This design was run with a modified .lib file in place of the original IHP SG13G2 PDK's. Gate delays, capacitances and power were changed (see the excerpt below), so these are not the results of the original IHP SG13G2. The PDK's .lef, .gds and wire RC files are unchanged.

[config.mk]
export PLATFORM = ihp-sg13g2
export DESIGN_NAME = rv_shm_axil_port_flat
export DESIGN_NICKNAME = d
export VERILOG_FILES = /design/src/rtl/rv_shm_axil_port_if.sv /design/src/rtl/rv_shm_axil_port.sv /design/src/flat_wrapper.sv
export SDC_FILE = /design/constraint.sdc
export NUM_CORES = 1
export LEC_CHECK = 0
export ABC_AREA = 1
export CAP_MARGIN = 20
export CORE_MARGIN = 20
export CORE_UTILIZATION = 25
export CTS_BUF_LIST = sg13g2_buf_8 sg13g2_buf_16
export DETAILED_ROUTE_END_ITERATION = 10
export DONT_BUFFER_PORTS = 1
export LIB_FILES = /design/modified/sg13g2_stdcell_typ_1p20V_25C.lib
export SLEW_MARGIN = 20
export SYNTH_ARGS = -nofsm -noshare
export SYNTH_HDL_FRONTEND = slang
export SYNTH_SLANG_ARGS = --single-unit
[constraint.sdc]
create_clock -name clk -period 1.7 [get_ports clk]
set_clock_uncertainty 0.1 [all_clocks]
set_input_delay 0.085 -clock clk [delete_from_list [all_inputs] [get_ports clk]]
set_output_delay 0.085 -clock clk [all_outputs]
set_load 0.02 [all_outputs]
[src/rtl/rv_shm_axil_port_if.sv]
// AXI4-Lite bundle between the host interconnect and the shared-memory port.
// Signal names match the bus pins so both sides read like the AXI channel list.
interface rv_shm_axil_port_if #(
    parameter int ADDR_WIDTH = 6,
    parameter int NUM_COL    = 4,
    parameter int COL_WIDTH  = 8
);
    logic [ADDR_WIDTH+1:0]          s_awaddr;
    logic                           s_awvalid;
    logic                           s_awready;
    logic [NUM_COL*COL_WIDTH-1:0]   s_wdata;
    logic [NUM_COL-1:0]             s_wstrb;
    logic                           s_wvalid;
    logic                           s_wready;
    logic [1:0]                     s_bresp;
    logic                           s_bvalid;
    logic                           s_bready;
    logic [ADDR_WIDTH+1:0]          s_araddr;
    logic                           s_arvalid;
    logic                           s_arready;
    logic [NUM_COL*COL_WIDTH-1:0]   s_rdata;
    logic [1:0]                     s_rresp;
    logic                           s_rvalid;
    logic                           s_rready;

    modport master (
        output s_awaddr, s_awvalid, s_wdata, s_wstrb, s_wvalid,
        output s_bready, s_araddr, s_arvalid, s_rready,
        input  s_awready, s_wready, s_bresp, s_bvalid,
        input  s_arready, s_rdata, s_rresp, s_rvalid
    );

    modport slave (
        input  s_awaddr, s_awvalid, s_wdata, s_wstrb, s_wvalid,
        input  s_bready, s_araddr, s_arvalid, s_rready,
        output s_awready, s_wready, s_bresp, s_bvalid,
        output s_arready, s_rdata, s_rresp, s_rvalid
    );
endinterface

[src/rtl/rv_shm_axil_port.sv]
// AXI4-Lite slave driving port B of the RV32/host shared memory.
// Define RV_SHM_AXIL_DOORBELL_EN to add the irq mailbox doorbell.
module rv_shm_axil_port #(
    parameter int ADDR_WIDTH = 6,
    parameter int NUM_COL    = 4,
    parameter int COL_WIDTH  = 8
) (
    input  logic                          clk,
    input  logic                          reset,
    rv_shm_axil_port_if.slave             s,
    output logic                          shm_ena,
    output logic [NUM_COL-1:0]            shm_we,
    output logic [ADDR_WIDTH-1:0]         shm_addr,
    output logic [NUM_COL*COL_WIDTH-1:0]  shm_din,
    input  logic [NUM_COL*COL_WIDTH-1:0]  shm_dout
`ifdef RV_SHM_AXIL_DOORBELL_EN
    ,
    output logic                          irq
`endif
);
    localparam int DW = NUM_COL * COL_WIDTH;

    localparam logic [2:0] IDLE  = 3'd0;
    localparam logic [2:0] WACC  = 3'd1;
    localparam logic [2:0] BRESP = 3'd2;
    localparam logic [2:0] RACC  = 3'd3;
    localparam logic [2:0] RCAP  = 3'd4;
    localparam logic [2:0] RRESP = 3'd5;

    logic [2:0]    state_q, state_d;
    logic          last_rd_q, last_rd_d;
    logic          rvalid_q, rvalid_d;
    logic [DW-1:0] rdata_q, rdata_d;
    logic          wr_pend, rd_pend;

    // Byte-offset bits carry no meaning for word access.
    logic unused_addr_lsbs;
    assign unused_addr_lsbs = ^{s.s_awaddr[1:0], s.s_araddr[1:0]};

    assign wr_pend = s.s_awvalid && s.s_wvalid;
    assign rd_pend = s.s_arvalid;

    always_comb begin
        state_d   = state_q;
        last_rd_d = last_rd_q;
        rvalid_d  = rvalid_q;
        rdata_d   = rdata_q;
        unique case (state_q)
            IDLE: begin
                // On a tie, alternate so neither direction starves.
                if (wr_pend && rd_pend)
                    state_d = last_rd_q ? WACC : RACC;
                else if (wr_pend)
                    state_d = WACC;
                else if (rd_pend)
                    state_d = RACC;
            end
            WACC: begin
                last_rd_d = 1'b0;
                state_d   = BRESP;
            end
            BRESP: begin
                if (s.s_bready)
                    state_d = IDLE;
            end
            RACC: begin
                last_rd_d = 1'b1;
                state_d   = RCAP;
            end
            RCAP: begin
                rdata_d  = shm_dout;
                rvalid_d = 1'b1;
                state_d  = RRESP;
            end
            RRESP: begin
                if (s.s_rready) begin
                    rvalid_d = 1'b0;
                    state_d  = IDLE;
                end
            end
            default: state_d = IDLE;
        endcase
    end

    always_ff @(posedge clk) begin
        if (reset) begin
            state_q   <= IDLE;
            last_rd_q <= 1'b0;
            rvalid_q  <= 1'b0;
            rdata_q   <= '0;
        end else begin
            state_q   <= state_d;
            last_rd_q <= last_rd_d;
            rvalid_q  <= rvalid_d;
            rdata_q   <= rdata_d;
        end
    end

    assign s.s_awready = (state_q == WACC);
    assign s.s_wready  = (state_q == WACC);
    assign s.s_bvalid  = (state_q == BRESP);
    assign s.s_bresp   = 2'b00;
    assign s.s_arready = (state_q == RACC);
    assign s.s_rvalid  = rvalid_q;
    assign s.s_rdata   = rdata_q;
    assign s.s_rresp   = 2'b00;

    assign shm_ena  = (state_q == WACC) || (state_q == RACC);
    assign shm_we   = (state_q == WACC) ? s.s_wstrb : '0;
    assign shm_addr = (state_q == RACC) ? s.s_araddr[ADDR_WIDTH+1:2]
                                        : s.s_awaddr[ADDR_WIDTH+1:2];
    assign shm_din  = s.s_wdata;

`ifdef RV_SHM_AXIL_DOORBELL_EN
    logic irq_q, irq_d;

    // Top word is the mailbox; lane 0 carries the post flag.
    assign irq_d = (state_q == WACC) && (&s.s_awaddr[ADDR_WIDTH+1:2])
                   && s.s_wstrb[0];

    always_ff @(posedge clk) begin
        if (reset)
            irq_q <= 1'b0;
        else
            irq_q <= irq_d;
    end

    assign irq = irq_q;
`endif
endmodule

[src/flat_wrapper.sv]
// flat-port wrapper written by rule: the top's interface ports become plain ports
module rv_shm_axil_port_flat 
#(
    parameter int ADDR_WIDTH = 6,
    parameter int NUM_COL    = 4,
    parameter int COL_WIDTH  = 8
)
  (clk, reset, shm_ena, shm_we, shm_addr, shm_din, shm_dout, s_s_awaddr, s_s_awvalid, s_s_wdata, s_s_wstrb, s_s_wvalid, s_s_bready, s_s_araddr, s_s_arvalid, s_s_rready, s_s_awready, s_s_wready, s_s_bresp, s_s_bvalid, s_s_arready, s_s_rdata, s_s_rresp, s_s_rvalid);
  rv_shm_axil_port_if #(.ADDR_WIDTH(ADDR_WIDTH), .NUM_COL(NUM_COL), .COL_WIDTH(COL_WIDTH)) s_i ();
  input  logic clk;
  input  logic reset;
  output logic shm_ena;
  output logic [NUM_COL-1:0] shm_we;
  output logic [ADDR_WIDTH-1:0] shm_addr;
  output logic [NUM_COL*COL_WIDTH-1:0] shm_din;
  input  logic [NUM_COL*COL_WIDTH-1:0] shm_dout;
  input wire logic [$bits(s_i.s_awaddr)-1:0] s_s_awaddr;
  input wire logic [$bits(s_i.s_awvalid)-1:0] s_s_awvalid;
  input wire logic [$bits(s_i.s_wdata)-1:0] s_s_wdata;
  input wire logic [$bits(s_i.s_wstrb)-1:0] s_s_wstrb;
  input wire logic [$bits(s_i.s_wvalid)-1:0] s_s_wvalid;
  input wire logic [$bits(s_i.s_bready)-1:0] s_s_bready;
  input wire logic [$bits(s_i.s_araddr)-1:0] s_s_araddr;
  input wire logic [$bits(s_i.s_arvalid)-1:0] s_s_arvalid;
  input wire logic [$bits(s_i.s_rready)-1:0] s_s_rready;
  output wire logic [$bits(s_i.s_awready)-1:0] s_s_awready;
  output wire logic [$bits(s_i.s_wready)-1:0] s_s_wready;
  output wire logic [$bits(s_i.s_bresp)-1:0] s_s_bresp;
  output wire logic [$bits(s_i.s_bvalid)-1:0] s_s_bvalid;
  output wire logic [$bits(s_i.s_arready)-1:0] s_s_arready;
  output wire logic [$bits(s_i.s_rdata)-1:0] s_s_rdata;
  output wire logic [$bits(s_i.s_rresp)-1:0] s_s_rresp;
  output wire logic [$bits(s_i.s_rvalid)-1:0] s_s_rvalid;
  assign s_i.s_awaddr = s_s_awaddr;
  assign s_i.s_awvalid = s_s_awvalid;
  assign s_i.s_wdata = s_s_wdata;
  assign s_i.s_wstrb = s_s_wstrb;
  assign s_i.s_wvalid = s_s_wvalid;
  assign s_i.s_bready = s_s_bready;
  assign s_i.s_araddr = s_s_araddr;
  assign s_i.s_arvalid = s_s_arvalid;
  assign s_i.s_rready = s_s_rready;
  assign s_s_awready = s_i.s_awready;
  assign s_s_wready = s_i.s_wready;
  assign s_s_bresp = s_i.s_bresp;
  assign s_s_bvalid = s_i.s_bvalid;
  assign s_s_arready = s_i.s_arready;
  assign s_s_rdata = s_i.s_rdata;
  assign s_s_rresp = s_i.s_rresp;
  assign s_s_rvalid = s_i.s_rvalid;
  rv_shm_axil_port #(.ADDR_WIDTH(ADDR_WIDTH), .NUM_COL(NUM_COL), .COL_WIDTH(COL_WIDTH)) u_core (.clk(clk), .reset(reset), .s(s_i), .shm_ena(shm_ena), .shm_we(shm_we), .shm_addr(shm_addr), .shm_din(shm_din), .shm_dout(shm_dout));
endmodule
[ihp-sg13g2_excerpts/config.mk]
# Some lines of ihp-sg13g2/config.mk
# A value set with ?= is a default, which the design's own settings replace.
export DONT_USE_CELLS += \
sg13g2_lgcp_1 \
sg13g2_sighold \
sg13g2_slgcp_1 \
sg13g2_dfrbp_2
export MIN_ROUTING_LAYER    ?= Metal2
export MAX_ROUTING_LAYER    ?= Metal5
[ihp-sg13g2_excerpts/tech.lef]
# Some lines of ihp-sg13g2/lef/sg13g2_tech.lef
LAYER Metal2
  TYPE ROUTING ;
  DIRECTION VERTICAL ;
  PITCH 0.48 ;
  WIDTH 0.20 ;
END Metal2
LAYER Metal3
  TYPE ROUTING ;
  DIRECTION HORIZONTAL ;
  PITCH 0.42 ;
  WIDTH 0.20 ;
END Metal3
LAYER Metal4
  TYPE ROUTING ;
  DIRECTION VERTICAL ;
  PITCH 0.48 ;
  WIDTH 0.20 ;
END Metal4
LAYER Metal5
  TYPE ROUTING ;
  DIRECTION HORIZONTAL ;
  PITCH 0.42 ;
  WIDTH 0.20 ;
END Metal5
# Some lines of ihp-sg13g2/lef/sg13g2_stdcell.lef
SITE CoreSite
  CLASS CORE ;
  SIZE 0.48 BY 3.78 ;
END CoreSite
[ihp-sg13g2_excerpts/setRC.tcl]
# Some lines of ihp-sg13g2/setRC.tcl
# Resistance in kohm and capacitance in pF, per um of wire. Final timing uses extracted values instead.
set_layer_rc -layer Metal2 -resistance 2.53519E-03 -capacitance 1.69121E-04
set_layer_rc -layer Metal3 -resistance 1.54329E-03 -capacitance 1.82832E-04
set_layer_rc -layer Metal4 -resistance 6.31424E-04 -capacitance 1.66454E-04
set_layer_rc -layer Metal5 -resistance 6.84051E-04 -capacitance 8.57431E-05
set_wire_rc -signal -resistance 2.07259E-03 -capacitance 1.73072E-04
set_wire_rc -clock -resistance 2.48603E-03 -capacitance 1.44812E-04
[ihp-sg13g2_excerpts/modified/cells.lib]
/* modified .lib: these are not the original PDK's values */
/* Excerpt of the modified library that the flow read. Cells: for some kinds of gate, the type with
   the most total area after synthesis of run 1. Some cells of the worst setup path after synthesis
   of run 1 are included. Some of that path's arcs have their delay table, with only the index
   points near the path's slews and loads. Further tables are examples, with their first few index
   points only. Everything else is left out. */
/* /design/modified/sg13g2_stdcell_typ_1p20V_25C.lib (modified) */
library (sg13g2_stdcell_typ_1p20V_25C) {
  delay_model : table_lookup;
  capacitive_load_unit (1,pf);
  leakage_power_unit : "1pW";
  time_unit : "1ns";
  voltage_unit : "1V";
  input_threshold_pct_fall : 50;
  input_threshold_pct_rise : 50;
  nom_voltage : 1.2;
  output_threshold_pct_fall : 50;
  output_threshold_pct_rise : 50;
  slew_lower_threshold_pct_fall : 20;
  slew_lower_threshold_pct_rise : 20;
  slew_upper_threshold_pct_fall : 80;
  slew_upper_threshold_pct_rise : 80;
  power_lut_template (POWER_7x7ds1) {
    variable_1 : input_transition_time;
    variable_2 : total_output_net_capacitance;
  }
  lu_table_template (TIMING_DELAY_7x7ds1) {
    variable_1 : input_net_transition;
    variable_2 : total_output_net_capacitance;
  }
  power_lut_template (passive_POWER_7x1ds1) {
    variable_1 : input_transition_time;
  }
  cell (sg13g2_a21oi_1) {
    area : 9.072;
    cell_leakage_power : 69.831;
    pin (Y) {
      direction : "output";
      function : "!((A1*A2)+B1)";
      timing () {
        related_pin : "A1";
        timing_sense : negative_unate;
        timing_type : combinational;
        cell_rise (TIMING_DELAY_7x7ds1) {
          index_1 ("0.0186, 0.0966");
          index_2 ("0.001, 0.0234");
          values ( \
            "0.0253315, 0.0964996", \
            "0.0392298, 0.114027" \
          );
        }
      }
    }
    pin (A1) {
      direction : "input";
      capacitance : 0.00370712;
    }
    pin (A2) {
      direction : "input";
      capacitance : 0.00375087;
    }
    pin (B1) {
      direction : "input";
      capacitance : 0.0035403;
    }
  }
  cell (sg13g2_buf_1) {
    area : 7.2576;
    cell_leakage_power : 88.2536;
    pin (X) {
      direction : "output";
      function : "A";
      timing () {
        related_pin : "A";
        timing_sense : positive_unate;
        timing_type : combinational;
        cell_rise (TIMING_DELAY_7x7ds1) {
          index_1 ("0.0186, 0.0966, 0.174");
          index_2 ("0.001, 0.0234, 0.039");
          values ( \
            "0.0253475, 0.0588106, 0.0810344", \
            "0.0423169, 0.0761063, 0.0983663", \
            "0.0529319, 0.0870973, 0.109315" \
          );
        }
      }
      internal_power () {
        related_pin : "A";
        rise_power (POWER_7x7ds1) {
          index_1 ("0.0186, 0.0966, 0.174");
          index_2 ("0.001, 0.0234");
          values ( \
            "0.00468582, 0.00502202", \
            "0.0044633, 0.00473887", \
            "0.00449445, 0.00469661" \
          );
        }
      }
    }
    pin (A) {
      direction : "input";
      capacitance : 0.00264817;
    }
  }
  cell (sg13g2_dfrbpq_1) {
    area : 48.9888;
    cell_leakage_power : 260.363;
    pin (Q) {
      direction : "output";
      function : "IQ";
      timing () {
        related_pin : "CLK";
        timing_sense : non_unate;
        timing_type : rising_edge;
        cell_rise (TIMING_DELAY_7x7ds1) {
          index_1 ("0.0186, 0.0966, 0.174");
          index_2 ("0.001, 0.0234");
          values ( \
            "0.078156, 0.110778", \
            "0.0969415, 0.129851", \
            "0.109776, 0.142625" \
          );
        }
      }
    }
    pin (CLK) {
      direction : "input";
      capacitance : 0.00335131;
      internal_power () {
        rise_power (passive_POWER_7x1ds1) {
          index_1 ("0.0186, 0.0966");
          values ( \
            "0.0130352, 0.0125794" \
          );
        }
      }
    }
    pin (D) {
      direction : "input";
      capacitance : 0.00171774;
    }
    pin (RESET_B) {
      direction : "input";
      capacitance : 0.00615486;
    }
    ff (IQ,IQN) {
      clear : "RESET_B'";
      clocked_on : "CLK";
      next_state : "D";
    }
  }
  cell (sg13g2_inv_1) {
    area : 5.4432;
    cell_leakage_power : 52.2927;
    pin (Y) {
      direction : "output";
      function : "!(A)";
      timing () {
        related_pin : "A";
        timing_sense : negative_unate;
        timing_type : combinational;
        cell_fall (TIMING_DELAY_7x7ds1) {
          index_1 ("0.174, 0.3294");
          index_2 ("0.001, 0.0234");
          values ( \
            "0.0277237, 0.0835423", \
            "0.0351825, 0.111562" \
          );
        }
      }
    }
    pin (A) {
      direction : "input";
      capacitance : 0.00341227;
    }
  }
  cell (sg13g2_mux2_1) {
    area : 18.144;
    cell_leakage_power : 174.901;
    pin (X) {
      direction : "output";
      function : "(!S*A0)+(S*A1)";
      timing () {
        related_pin : "A0";
        timing_sense : positive_unate;
        timing_type : combinational;
        cell_rise (TIMING_DELAY_7x7ds1) {
          index_1 ("0.0186, 0.0966, 0.174");
          index_2 ("0.001, 0.0234");
          values ( \
            "0.06221, 0.117818", \
            "0.0901744, 0.146045", \
            "0.109204, 0.165778" \
          );
        }
      }
    }
    pin (A0) {
      direction : "input";
      capacitance : 0.00233566;
    }
    pin (A1) {
      direction : "input";
      capacitance : 0.00242307;
    }
    pin (S) {
      direction : "input";
      capacitance : 0.00424226;
    }
  }
  cell (sg13g2_nand2_1) {
    area : 7.2576;
    cell_leakage_power : 68.2463;
    pin (Y) {
      direction : "output";
      function : "!(A*B)";
      timing () {
        related_pin : "B";
        timing_sense : negative_unate;
        timing_type : combinational;
        cell_fall (TIMING_DELAY_7x7ds1) {
          index_1 ("0.0186, 0.0966");
          index_2 ("0.001, 0.0234");
          values ( \
            "0.0262957, 0.0961313", \
            "0.0447708, 0.123795" \
          );
        }
      }
    }
    pin (A) {
      direction : "input";
      capacitance : 0.00314566;
    }
    pin (B) {
      direction : "input";
      capacitance : 0.00324615;
    }
  }
  cell (sg13g2_nor2_1) {
    area : 7.2576;
    cell_leakage_power : 76.2896;
    pin (Y) {
      direction : "output";
      function : "!(A+B)";
      timing () {
        related_pin : "B";
        timing_sense : negative_unate;
        timing_type : combinational;
        cell_rise (TIMING_DELAY_7x7ds1) {
          index_1 ("0.0186, 0.0966, 0.174");
          index_2 ("0.001, 0.0234, 0.039, 0.0648");
          values ( \
            "0.030836, 0.146059, 0.22444, 0.353379", \
            "0.0507369, 0.176774, 0.255241, 0.384677", \
            "0.0614866, 0.205711, 0.285298, 0.414672" \
          );
        }
      }
      internal_power () {
        related_pin : "B";
        rise_power (POWER_7x7ds1) {
          index_1 ("0.0186, 0.0966, 0.174");
          index_2 ("0.001, 0.0234");
          values ( \
            "0.00150292, 0.00178403", \
            "0.00144679, 0.0016136", \
            "0.00155047, 0.00159872" \
          );
        }
      }
    }
    pin (A) {
      direction : "input";
      capacitance : 0.00261498;
    }
    pin (B) {
      direction : "input";
      capacitance : 0.00251039;
    }
  }
  cell (sg13g2_nor2b_1) {
    area : 9.072;
    pin (Y) {
      direction : "output";
      function : "!(A+!B_N)";
      timing () {
        related_pin : "A";
        timing_sense : negative_unate;
        timing_type : combinational;
        cell_rise (TIMING_DELAY_7x7ds1) {
          index_1 ("0.0186, 0.0966, 0.174");
          index_2 ("0.001, 0.0234");
          values ( \
            "0.0307301, 0.146237", \
            "0.0506811, 0.176923", \
            "0.0614362, 0.206018" \
          );
        }
      }
    }
    pin (A) {
      direction : "input";
      capacitance : 0.00251419;
    }
    pin (B_N) {
      direction : "input";
      capacitance : 0.0019487;
    }
  }
  cell (sg13g2_o21ai_1) {
    area : 9.072;
    cell_leakage_power : 65.8528;
    pin (Y) {
      direction : "output";
      function : "!((A1+A2)*B1)";
      timing () {
        related_pin : "A1";
        timing_sense : negative_unate;
        timing_type : combinational;
        cell_rise (TIMING_DELAY_7x7ds1) {
          index_1 ("0.0186, 0.0966");
          index_2 ("0.001, 0.0234");
          values ( \
            "0.0487943, 0.163248", \
            "0.0696043, 0.186903" \
          );
        }
      }
    }
    pin (A1) {
      direction : "input";
      capacitance : 0.00300068;
    }
    pin (A2) {
      direction : "input";
      capacitance : 0.00297313;
    }
    pin (B1) {
      direction : "input";
      capacitance : 0.00285657;
    }
  }
  cell (sg13g2_tiehi) {
    area : 7.2576;
    cell_leakage_power : 46.4529;
    pin (L_HI) {
      direction : "output";
      function : "1";
    }
  }
}
Results with the modified .lib:
**Use of the excerpt's cells after synthesis of run 1**

Cells by type:

| cell type | count | area of all instances (sq um) |
|---|---|---|
| dfrbpq_1 | 37 | 1812.6 |
| nor2_1 | 70 | 508.0 |
| buf_1 | 41 | 297.6 |
| mux2_1 | 6 | 108.9 |
| inv_1 | 12 | 65.3 |
| nand2_1 | 8 | 58.1 |
| a21oi_1 | 5 | 45.4 |
| nor2b_1 | 4 | 36.3 |
| o21ai_1 | 1 | 9.1 |
| tiehi | 1 | 7.3 |
| types not in the excerpt (9) | 49 | 667.7 |
| total | 234 | 3616.1 |

**Cell delays on the worst setup path before layout of run 1**

Ideal clock, no wire load.

- Path type: flip-flop to output port
- Clock arrival at the launching flip-flop: 0.0000 ns

Arcs:

| cell type | pins | edges | input slew (ns) | fanout | load capacitance (pF) | cell delay (ns) |
|---|---|---|---|---|---|---|
| dfrbpq_1 | CLK->Q | rise->rise | 0.0000 | 6 | 0.0194 | 0.1004 |
| nand2_1 | B->Y | rise->fall | 0.0439 | 2 | 0.0058 | 0.0479 |
| nor2_1 | B->Y | fall->rise | 0.0353 | 5 | 0.0324 | 0.1978 |
| inv_1 | A->Y | rise->fall | 0.2432 | 4 | 0.0098 | 0.0566 |
| nor2b_1 | A->Y | fall->rise | 0.0415 | 1 | 0.0200 | 0.1372 |

- Arrival: 0.5399 ns
- Data required time: 1.5150 ns
- Path slack: 0.9751 ns

Results with the modified .lib:
==> metrics.yaml, run 1 <==
run_status:
  status: "finished, final reports clean"
floorplan:
  io_pins: 175
  rows: 31
  dieArea_mm2: 0.0257
  tap_cells: 0
  start_util_pct: 25.7
  core-area_mm2: 0.0141
  chipHeight_um: 160
  die_x_um: 160
layout:
  fill_cells: 936
  finalNetCount: 369
  postLayoutCellArea_mm2: 0.00431
  area_growth_pct: 19.2
  drive_gt1_share_pct: 15.4
  antenna_cells: 0
synth:
  synth_area_mm2: 0.00362
  netlist_instances: 234
  ys_warn_count: 1
  synth-seq-cells: 37
  synth.avg_cell_area_um2: 15.5
  synth.yosys.seq_area_share_pct: 50.1
  synthDistinctLibCells: 19
clocking:
  cts_resized: 0
  clock_latency_ns: 0.08
  clk_pin_slew_worst_paths_ns: 0.01
  holdBufCountCts: 25
  htreeDepth: 3
  cts_root_buf: "buf_8"
  clock_path_buffers: 2
  cts_inserted_buffers: 9
  post-cts-setup-buffers: 0
  cts_tree: "built"
  clock_sinks: 37
power_and_ir_drop:
  vdd.ir_drop.worst_mv: 6.20
  power.density_mw_per_mm2: 653
  power_leakage_nw: 499
sta:
  min_period_ns: 0.983
  worst_pin_slew_ns: 0.406
  clock.fmax_mhz: 1020
  drv_slew: 0
  period_share_pct: 57.8
  rsz0062_at_grt: "no"
  slew_headroom_pct: 83.8
  drv_fanout: 0
  final-setup-viol-count: 0
  hold_violations: 0
  fin_tns_setup_ns: 0
setup_path:
  crit_top_cell: "a21oi_1"
  critPathMaxFanout: 5
  cp-start-kind: "register"
  critPathSlowestCell: "nor3_1"
  r2r_end: "u_core.state_q[1]"
  endpoint: "u_core.state_q[1]"
  max_stage_delay_ns: 0.32
  crit_chain: "inv_1 > nor3_1 > a21oi_1 > nand3_1 > a21oi_1 > dlygate4sd3_1"
  arrival_ns: 0.91
  startpoint: "u_core.state_q[1]"
  worstPathRequired_ns: 1.63
  r2r_start: "u_core.state_q[1]"
  cp-end-kind: "register"
  r2r_cells: 6
  reg2reg_slack_ns: 0.72
  path_class: "reg2reg"
detailed_routing:
  postRouteAntennaNets: 0
  wire_per_inst_um: 31.0
  drc: 0
  drt_iter0_markers: 48
  dr.pass1.iters: 4
  vias: 1476
  wl_um: 8660
  vias_per_cell: 5.29
hold_path:
  worstHoldPathType: "in2reg"
placement:
  place_area_mm2: 0.00361
  place.gp.congestion: 0.581
  io_buffers: 0
  place_hpwl_um: 6600
job:
  max_cap_violations: 0
grt:
  grt_usage_pct: 4.46
  antenna_found_initial: 0
  grt_max_degree: 38
  overflow: 0
  grt_pass1_wl_um: 12000
  grt_pass1_vias: 1507
[where the power goes]
part           internal, mW  total (mW)  switching, mW
combinational         0.147       0.459          0.312
clock                 0.325       0.595          0.269
sequential             1.63        1.76          0.130
[per-layer routing]
layer	up-vias	part of all wire, %	wire length, um	GRT usage, %
Metal1	783	-	-	-
Metal3	34	46	3980	7.37
Metal4	0	1.2	101	0.247
Metal2	659	53	4580	10.6
Metal5	-	0	0	0
[cell usage in the layout, fill, tap and decap left out, drive strengths merged]
cell type    netlist  final
a21oi              5      5
buf               47     24
dfrbpq            37     37
dlygate4sd3        0     26
inv               13     16
mux2               6      6
nand2             10     10
nand3              1      1
nand3b             1      1
nor2              71     71
nor2b              4      4
nor3              36     36
o21ai              1      1
tiehi              1     37
tielo              1      4
[synthesized netlist by cell type, drive strengths merged]
cell type  instances  area share [%]
nor2              71              14
buf               47             9.7
dfrbpq            37              50
nor3              36              15
inv               13             2.0
nand2             10             2.2
mux2               6             3.0
a21oi              5             1.3
nor2b              4             1.0
nand3              1            0.25
nand3b             1            0.35
o21ai              1            0.25
tiehi              1            0.20
tielo              1            0.20
[cell type report]
| cell class | instances | area [um2] | area share (%) |
|---|---|---|---|
| clock buffers | 9 | 212 | 4.93 |
| clock inverters | 3 | 16.3 | 0.379 |
| inverters | 13 | 72.6 | 1.68 |
| multi-input cells | 135 | 1360 | 31.7 |
| flip-flops and latches | 37 | 1810 | 42.1 |
| tie cells | 41 | 298 | 6.91 |
| repair buffers | 41 | 533 | 12.4 |
[sequential cells by signal, indices dropped and copies added (netlist names)]
| register | flops |
|---|---|
| u_core.last_rd_q | 1 |
| u_core.s.s_rvalid | 1 |
| u_core.state_q | 3 |
| u_core.s.s_rdata | 32 |
[stage by stage]
step / total power, mW / setup slack (ns) / hold WS, ns / utilization (%) / cells
floorplan: 2.12 / 0.975 / 0.0671 / - / 273
global placement: 2.16 / 0.843 / 0.0385 / 25.7 / 235
detailed placement: 2.18 / 0.799 / 0.0389 / 25.7 / 235
CTS: 2.85 / 0.704 / 0.000353 / 30.2 / 272
global route: 2.95 / 0.673 / 0.00325 / 30.6 / 279
finish: 2.82 / 0.717 / 0.00562 / 30.6 / 279
[cells by family (layout without fill, tap and decap cells)]
group | Yosys count | count (layout) | synth area share [%]
buf+inv | 60 | 66 | 11.7
simple gates | 123 | 123 | 33.2
compound gates | 6 | 6 | 1.51
flops | 37 | 37 | 50.1
mux | 6 | 6 | 3.01
other cells | 2 | 41 | 0.401
[worst max-delay path, delay by kind of cell (launching register included)]
kind | cells | cell delay (ns)
buffers and inverters | 2 | 0.22
flip-flops | 1 | 0.11
AND/OR/NAND/NOR | 2 | 0.37
AO/OA/AOI/OAI | 2 | 0.13
[how the worst min path moves through the flow]
stage | startpoint | end | slack [ns] | cells past startpoint
final | shm_dout[23] | u_core.s.s_rdata[23] | 0.006 | 2
after global placement | reset | u_core.state_q[1] | 0.04 | 1
after CTS | shm_dout[23] | u_core.s.s_rdata[23] | 0.0004 | 2
after detailed placement | reset | u_core.state_q[1] | 0.04 | 1
after global routing | shm_dout[23] | u_core.s.s_rdata[23] | 0.003 | 2
after floorplan | u_core.last_rd_q | u_core.last_rd_q | 0.07 | 2
No activity file was read; power rests on OpenSTA's default activity.
==> run 2, diff against run 1 <==
==> constraint.sdc (replaced) <==
create_clock -name clk -period 1 [get_ports clk]
set_clock_uncertainty 0.1 [all_clocks]
set_input_delay 0.05 -clock clk [delete_from_list [all_inputs] [get_ports clk]]
set_output_delay 0.05 -clock clk [all_outputs]
set_load 0.02 [all_outputs]
Results with the modified .lib:
==> metrics.yaml, run 2 (synthesized netlist as in run 1, its figures left out) <==
sta:
  clock.fmax_mhz: 1270  # +24%
  fin_tns_setup_ns: 0  # unchanged
  min_period_ns: 0.790  # -0.193 ns
  drv_slew: 0  # unchanged
  rsz0062_at_grt: "no"
  period_share_pct: 79.0  # +21 points
  final-setup-viol-count: 0  # unchanged
  worst_pin_slew_ns: 0.142  # -0.263 ns
  hold_violations: 0  # unchanged
  slew_headroom_pct: 94.3  # +11 points
  whs_ns: 0.0000164  # -0.00561 ns
  drv_fanout: 0  # unchanged
floorplan:
  die_x_um: 160  # unchanged
  io_pins: 175  # unchanged
  start_util_pct: 25.7  # unchanged
  chipHeight_um: 160  # unchanged
  dieArea_mm2: 0.0257  # unchanged
  core-area_mm2: 0.0141  # unchanged
  rows: 31  # unchanged
  tap_cells: 0  # unchanged
grt:
  grt_pass1_vias: 1525  # +1.2%
  overflow: 0  # unchanged
  grt_pass1_wl_um: 12500  # +4.1%
  grt_max_degree: 38  # unchanged
  antenna_found_initial: 0  # unchanged
  grt_usage_pct: 4.61  # +0.16 points
clocking:
  htreeDepth: 3  # unchanged
  post-cts-setup-buffers: 0  # unchanged
  cts_inserted_buffers: 9  # unchanged
  clock_path_buffers: 2  # unchanged
  clock_sinks: 37  # unchanged
  cts_tree: "built"
  holdBufCountCts: 35  # +40%
  clk_pin_slew_worst_paths_ns: 0.01  # about the same
  cts_resized: 0  # unchanged
  cts_root_buf: "buf_8"
  clock_latency_ns: 0.08  # about the same
layout:
  fin_util_pct: 32.1  # +1.4 points
  fill_cells: 922  # -1.5%
  mostFrequentLayoutCells: "nor2_1 (70), dfrbpq_1 (37), tiehi (37)"
  largest_reg_flops: 32  # unchanged
  postLayoutCellArea_mm2: 0.00451  # +4.6%
  seqCellArea_mm2: 0.00181  # unchanged
  drive_gt1_share_pct: 15.7  # +0.29 points
  area_growth_pct: 24.7
  finalNetCount: 383  # +3.8%
  antenna_cells: 0  # unchanged
  multi_input_area_mm2: 0.00136  # unchanged
  layout_commonest_cell: "nor2_1"
detailed_routing:
  vias_per_cell: 5.20  # -1.7%
  wire_per_inst_um: 30.3  # -2.4%
  dr.pass1.iters: 4  # unchanged
  drc: 0  # unchanged
  vias: 1523  # +3.2%
  drt_iter0_markers: 46  # -4.2%
  wl_um: 8880  # +2.5%
  postRouteAntennaNets: 0  # unchanged
placement:
  place.gp.congestion: 0.581  # -0.10%
  place_hpwl_um: 6650  # +0.65%
  place_area_mm2: 0.00367  # +1.5%
  io_buffers: 0  # unchanged
hold_path:
  worstHoldPathType: "in2out"
power_and_ir_drop:
  vdd.ir_drop.worst_mv: 8.78  # +42%
  finalPower_mw: 4.83  # +72%
  power_leakage_nw: 494  # -1.1%
  power.density_mw_per_mm2: 1070  # +64%
job:
  max_cap_violations: 0  # unchanged
setup_path:
  worstPathRequired_ns: 0.92  # -0.71 ns
  critPathMaxFanout: 8  # +3
  max_stage_delay_ns: 0.12  # -0.20 ns
  cp-start-kind: "register"
  critPathSlowestCell: "nor2_2"
  crit_chain: "inv_1 > nand2_2 > nor2_2 > buf_2 > buf_4 > buf_1 > nor2_1 > nor3_2"
  arrival_ns: 0.71  # -0.20 ns
  path_class: "reg2reg"
  cp-end-kind: "register"
  critPathTopFamily: "simple AND/OR/NAND/NOR gates"
  cp.buffers_inverters: 4  # +2
run_status:
  status: "finished, final reports clean"
-- run 2: changes by cell type in the layout (fill, tap and decap cells not counted) --
| cell | delta |
|---|---|
| buf_4 | +2 |
| buf_2 | +1 |
| buf_1 | +2 |
| dlygate4sd3_1 | +9 |
-- run 2: where the power goes --
part / total (mW) / internal, mW / switching (mW)
Clock: 1.02 / 0.553 / 0.469
Combinational: 0.813 / 0.273 / 0.539
Sequential: 3.00 / 2.77 / 0.222
-- run 2: cell type report --
| cell class | instances | area share, % |
|---|---|---|
| Timing Repair Buffer | 55 | 16.3 |
| Tie cell | 41 | 6.60 |
| Multi-Input combinational cell | 135 | 30.3 |
| Inverter | 13 | 1.61 |
| Clock buffer | 9 | 4.71 |
| Sequential cell | 37 | 40.2 |
| Clock inverter | 3 | 0.362 |
-- run 2: layer usage --
| metal | GRT usage (%) | wire [um] |
|---|---|---|
| Metal5 | 0 | 0 |
| Metal2 | 11.6 | 4780 |
| Metal3 | 7.14 | 3980 |
| Metal4 | 0.247 | 113 |
-- run 2: final timing paths --
check        cells after the start             endpoint              start  slack, ns
max                              8  u_core.s.s_rdata[9]  u_core.state_q[1]       0.21
min                              0           shm_din[6]       s_s_wdata[6]    0.00002
max reg2reg                      8  u_core.s.s_rdata[9]  u_core.state_q[1]       0.21
min reg2reg                      2     u_core.last_rd_q   u_core.last_rd_q       0.09
-- run 2: through the flow --
step | std cells | setup slack, ns
after floorplan | 273 | 0.310
after global placement | 240 | 0.227
after detailed placement | 240 | 0.198
after CTS | 287 | 0.103
after global routing | 293 | 0.137
final | 293 | 0.210
==> run 3, diff against run 2 <==
--- a/config.mk
+++ b/config.mk
@@ -5,7 +5,7 @@
 export SDC_FILE = /design/constraint.sdc
 export NUM_CORES = 1
 export LEC_CHECK = 0
-export ABC_AREA = 1
+export ABC_AREA = 0
 export CAP_MARGIN = 20
 export CORE_MARGIN = 20
 export CORE_UTILIZATION = 25
==> constraint.sdc (replaced) <==
create_clock -name clk -period 0.8 [get_ports clk]
set_clock_uncertainty 0.1 [all_clocks]
set_input_delay 0.04 -clock clk [delete_from_list [all_inputs] [get_ports clk]]
set_output_delay 0.04 -clock clk [all_outputs]
set_load 0.02 [all_outputs]
Results with the modified .lib:
==> metrics.yaml, run 3 <==
run_status:
  status: "finished, final reports clean"
layout:
  largest_reg_flops: 32  # unchanged
  layout_commonest_cell: "dlygate4sd3_1"
  postLayoutCellArea_mm2: 0.00533  # +18%
  finalNetCount: 424  # +11%
  seqCellArea_mm2: 0.00181  # unchanged
  area_growth_pct: 45.0
  finalNonFillerCells: 334  # +14%
  drive_gt1_share_pct: 25.7  # +10 points
  antenna_cells: 0  # unchanged
  mostFrequentLayoutCells: "dlygate4sd3_1 (79), dfrbpq_1 (37), tiehi (37)"
  fill_cells: 882  # -4.3%
  multi_input_area_mm2: 0.00144  # +5.5%
sta:
  clock.fmax_mhz: 1310  # +3.8%
  worst_pin_slew_ns: 0.166  # +0.0236 ns
  min_period_ns: 0.761  # -0.0292 ns
  slew_headroom_pct: 93.4  # -0.94 points
  rsz0062_at_grt: "yes"
  layout_setup_ws_ns: 0.0394  # -0.171 ns
  drv_slew: 0  # unchanged
  period_share_pct: 95.1  # +16 points
  final-setup-viol-count: 0  # unchanged
  drv_fanout: 0  # unchanged
  hold_violations: 0  # unchanged
hold_path:
  worstHoldPathType: "in2reg"
  hold-path-endpoint: "u_core.state_q[1]"
  hold_depth: 4  # +4
  min-delay-start: "s_s_bready"
power_and_ir_drop:
  power.density_mw_per_mm2: 1000  # -6.4%
  vdd.ir_drop.worst_mv: 7.52  # -14%
  swShare_pct: 21.5  # -4.0 points
  combPwrFrac_pct: 15.6  # -1.2 points
  pwr-share-seq_pct: 60.8  # -1.2 points
  p_int_mw: 4.20  # +17%
  clock_power_share_pct: 23.6  # +2.4 points
  finalPower_mw: 5.35  # +11%
  power_leakage_nw: 468  # -5.1%
  power_switching_mw: 1.15  # -6.6%
setup_path:
  cp-end-kind: "register"
  startpoint: "u_core.state_q[1]"
  r2r_start: "u_core.state_q[1]"
  path_class: "reg2reg"
  arrival_ns: 0.69  # -0.02 ns
  cp-start-kind: "register"
  worstPathRequired_ns: 0.73  # -0.19 ns
  r2r_cells: 7  # -1
  reg2reg_slack_ns: 0.04  # -0.17 ns
  r2r_end: "u_core.s.s_rdata[30]"
  critPathMaxFanout: 7  # -1
placement:
  dp_cells: 237  # -1.3%
  place_worst_setup_slack_ns: 0.145  # -0.0535 ns
  place_hpwl_um: 6560  # -1.4%
  io_buffers: 0  # unchanged
  place_area_mm2: 0.00374  # +2.0%
  place.gp.congestion: 0.508  # -13%
clocking:
  cts_inserted_buffers: 9  # unchanged
  cts_tree: "built"
  clock_latency_ns: 0.08  # about the same
  clk_pin_slew_worst_paths_ns: 0.01  # about the same
  cts_root_buf: "buf_8"
  clock_sinks: 37  # unchanged
  htreeDepth: 3  # unchanged
  clock_path_buffers: 2  # unchanged
detailed_routing:
  wl_um: 10800  # +22%
  postRouteAntennaNets: 0  # unchanged
  drt_iter0_markers: 59  # +28%
  wire_per_inst_um: 32.4  # +6.8%
  drc: 0  # unchanged
  vias_per_cell: 5.01  # -3.6%
  dr.pass1.iters: 4  # unchanged
  vias: 1673  # +9.8%
synth:
  synth_area_mm2: 0.00368  # +1.8%
  netlist_instances: 224  # -4.3%
  synth.yosys.seq_area_share_pct: 49.3  # -0.86 points
  synthTopCellsByCount: "buf_1 (42), dfrbpq_1 (37), nand2_1 (36), nand2_2 (31), a21oi_2 (30)"
  synth_area_leader_cell: "dfrbpq_1"
  ys_warn_count: 1  # unchanged
  synth-seq-cells: 37  # unchanged
  synth_area_leaders: "dfrbpq_1 (49%), a21oi_2 (12%), nand2_2 (9.2%)"
  synth.avg_cell_area_um2: 16.4  # +6.3%
  yosysTopAreaCellShare_pct: 49.3  # -0.86 points
  ys.flop_type: "dfrbpq_1"
  synthDistinctLibCells: 25  # +6
  synth.most_common_cell: "buf_1"
floorplan:
  die_x_um: 161  # +0.66%
  dieArea_mm2: 0.0260  # +1.3%
  core-area_mm2: 0.0142  # +0.80%
  chipHeight_um: 161  # +0.66%
  start_util_pct: 26.0  # +0.24 points
  tap_cells: 0  # unchanged
  io_pins: 175  # unchanged
  rows: 31  # unchanged
grt:
  antenna_found_initial: 0  # unchanged
  grt_pass1_wl_um: 15100  # +21%
  grt_max_degree: 26  # -32%
  grt_pass1_vias: 1774  # +16%
  overflow: 0  # unchanged
  grt_usage_pct: 5.46  # +0.85 points
job:
  max_cap_violations: 0  # unchanged
[run 3: cell count changes after synthesis, sizes merged, moves of 3 or more]
cell,previous run,this run
and2,0,4
nand2,10,67
nor3,36,3
nor2b,4,1
a21oi,5,37
nor2,71,4
inv,13,5
nand2b,0,3
[run 3: critical path, stage by stage (launching register included)]
cell and delay [ns]:
dfrbpq_1 0.09, nand2b_2 0.09, nand2b_1 0.09, buf_4 0.06
buf_1 0.04, nand2_1 0.03, a21oi_1 0.03, dlygate4sd3_1 0.19
[run 3: kinds of logic (layout without fill, tap and decap cells)]
group           after synthesis  count (layout)  synth area share (%)
flops                        37              37                  49.3
simple gates                 85              85                  21.0
mux                           6               6                  2.96
buf+inv                      53             124                  11.7
compound gates               41              41                  14.7
other cells                   2              41                 0.394
[run 3: cell type report]
type | instances | area share, %
inverter | 5 | 0.544
clock inverter | 3 | 0.306
multi-input combinational | 132 | 27.0
tie | 41 | 5.58
clock buffer | 9 | 3.98
timing repair buffer | 107 | 28.6
sequential | 37 | 34.0
[run 3: power groups by stage]
| stage | registers [mW] | logic, mW | clock network [mW] |
|---|---|---|---|
| 6_report | 3.25 | 0.833 | 1.26 |
| 5_1_grt | 3.26 | 0.908 | 1.39 |
| 4_1_cts | 3.25 | 0.815 | 1.33 |
| 3_5_place_dp | 3.26 | 0.502 | 0 |
| 3_3_place_gp | 3.26 | 0.490 | 0 |
| 2_1_floorplan | 3.25 | 0.493 | 0 |
[run 3: metal layers]
layer / up-vias / track usage, % / wire length, um
Metal2: 773 / 15.4 / 6500
Metal5: - / 0 / 0
Metal3: 6 / 7.44 / 4260
Metal4: 0 / 0 / 42
Metal1: 894 / - / -
[run 3: worst max path at each step]
stage	end	slack, ns	cells past startpoint
finish	u_core.s.s_rdata[30]	0.04	7
floorplan	shm_we[0]	0.05	3
global placement	u_core.s.s_rdata[10]	0.15	6
CTS	u_core.s.s_rdata[30]	0.03	7
global route	u_core.s.s_rdata[30]	-0.001	7
detailed placement	u_core.s.s_rdata[20]	0.14	6
[run 3: per-stage QoR]
| step | util, % | hold slack, ns | TNS (ns) |
|---|---|---|---|
| floorplan | - | -0.00410 | 0 |
| global placement | 26.4 | -0.0199 | 0 |
| detailed placement | 26.4 | -0.0199 | 0 |
| CTS | 37.1 | 0.0403 | 0 |
| global route | 37.6 | 0.0472 | -0.00106 |
| finish | 37.6 | 0.0463 | 0 |
[run 3: what timing repair did]
item                                   CTS  global route
resized for setup                        0             5
endpoints found under the hold margin   69             0
setup endpoints to repair                0            13
setup buffers                            0             2
hold buffers                            79             0
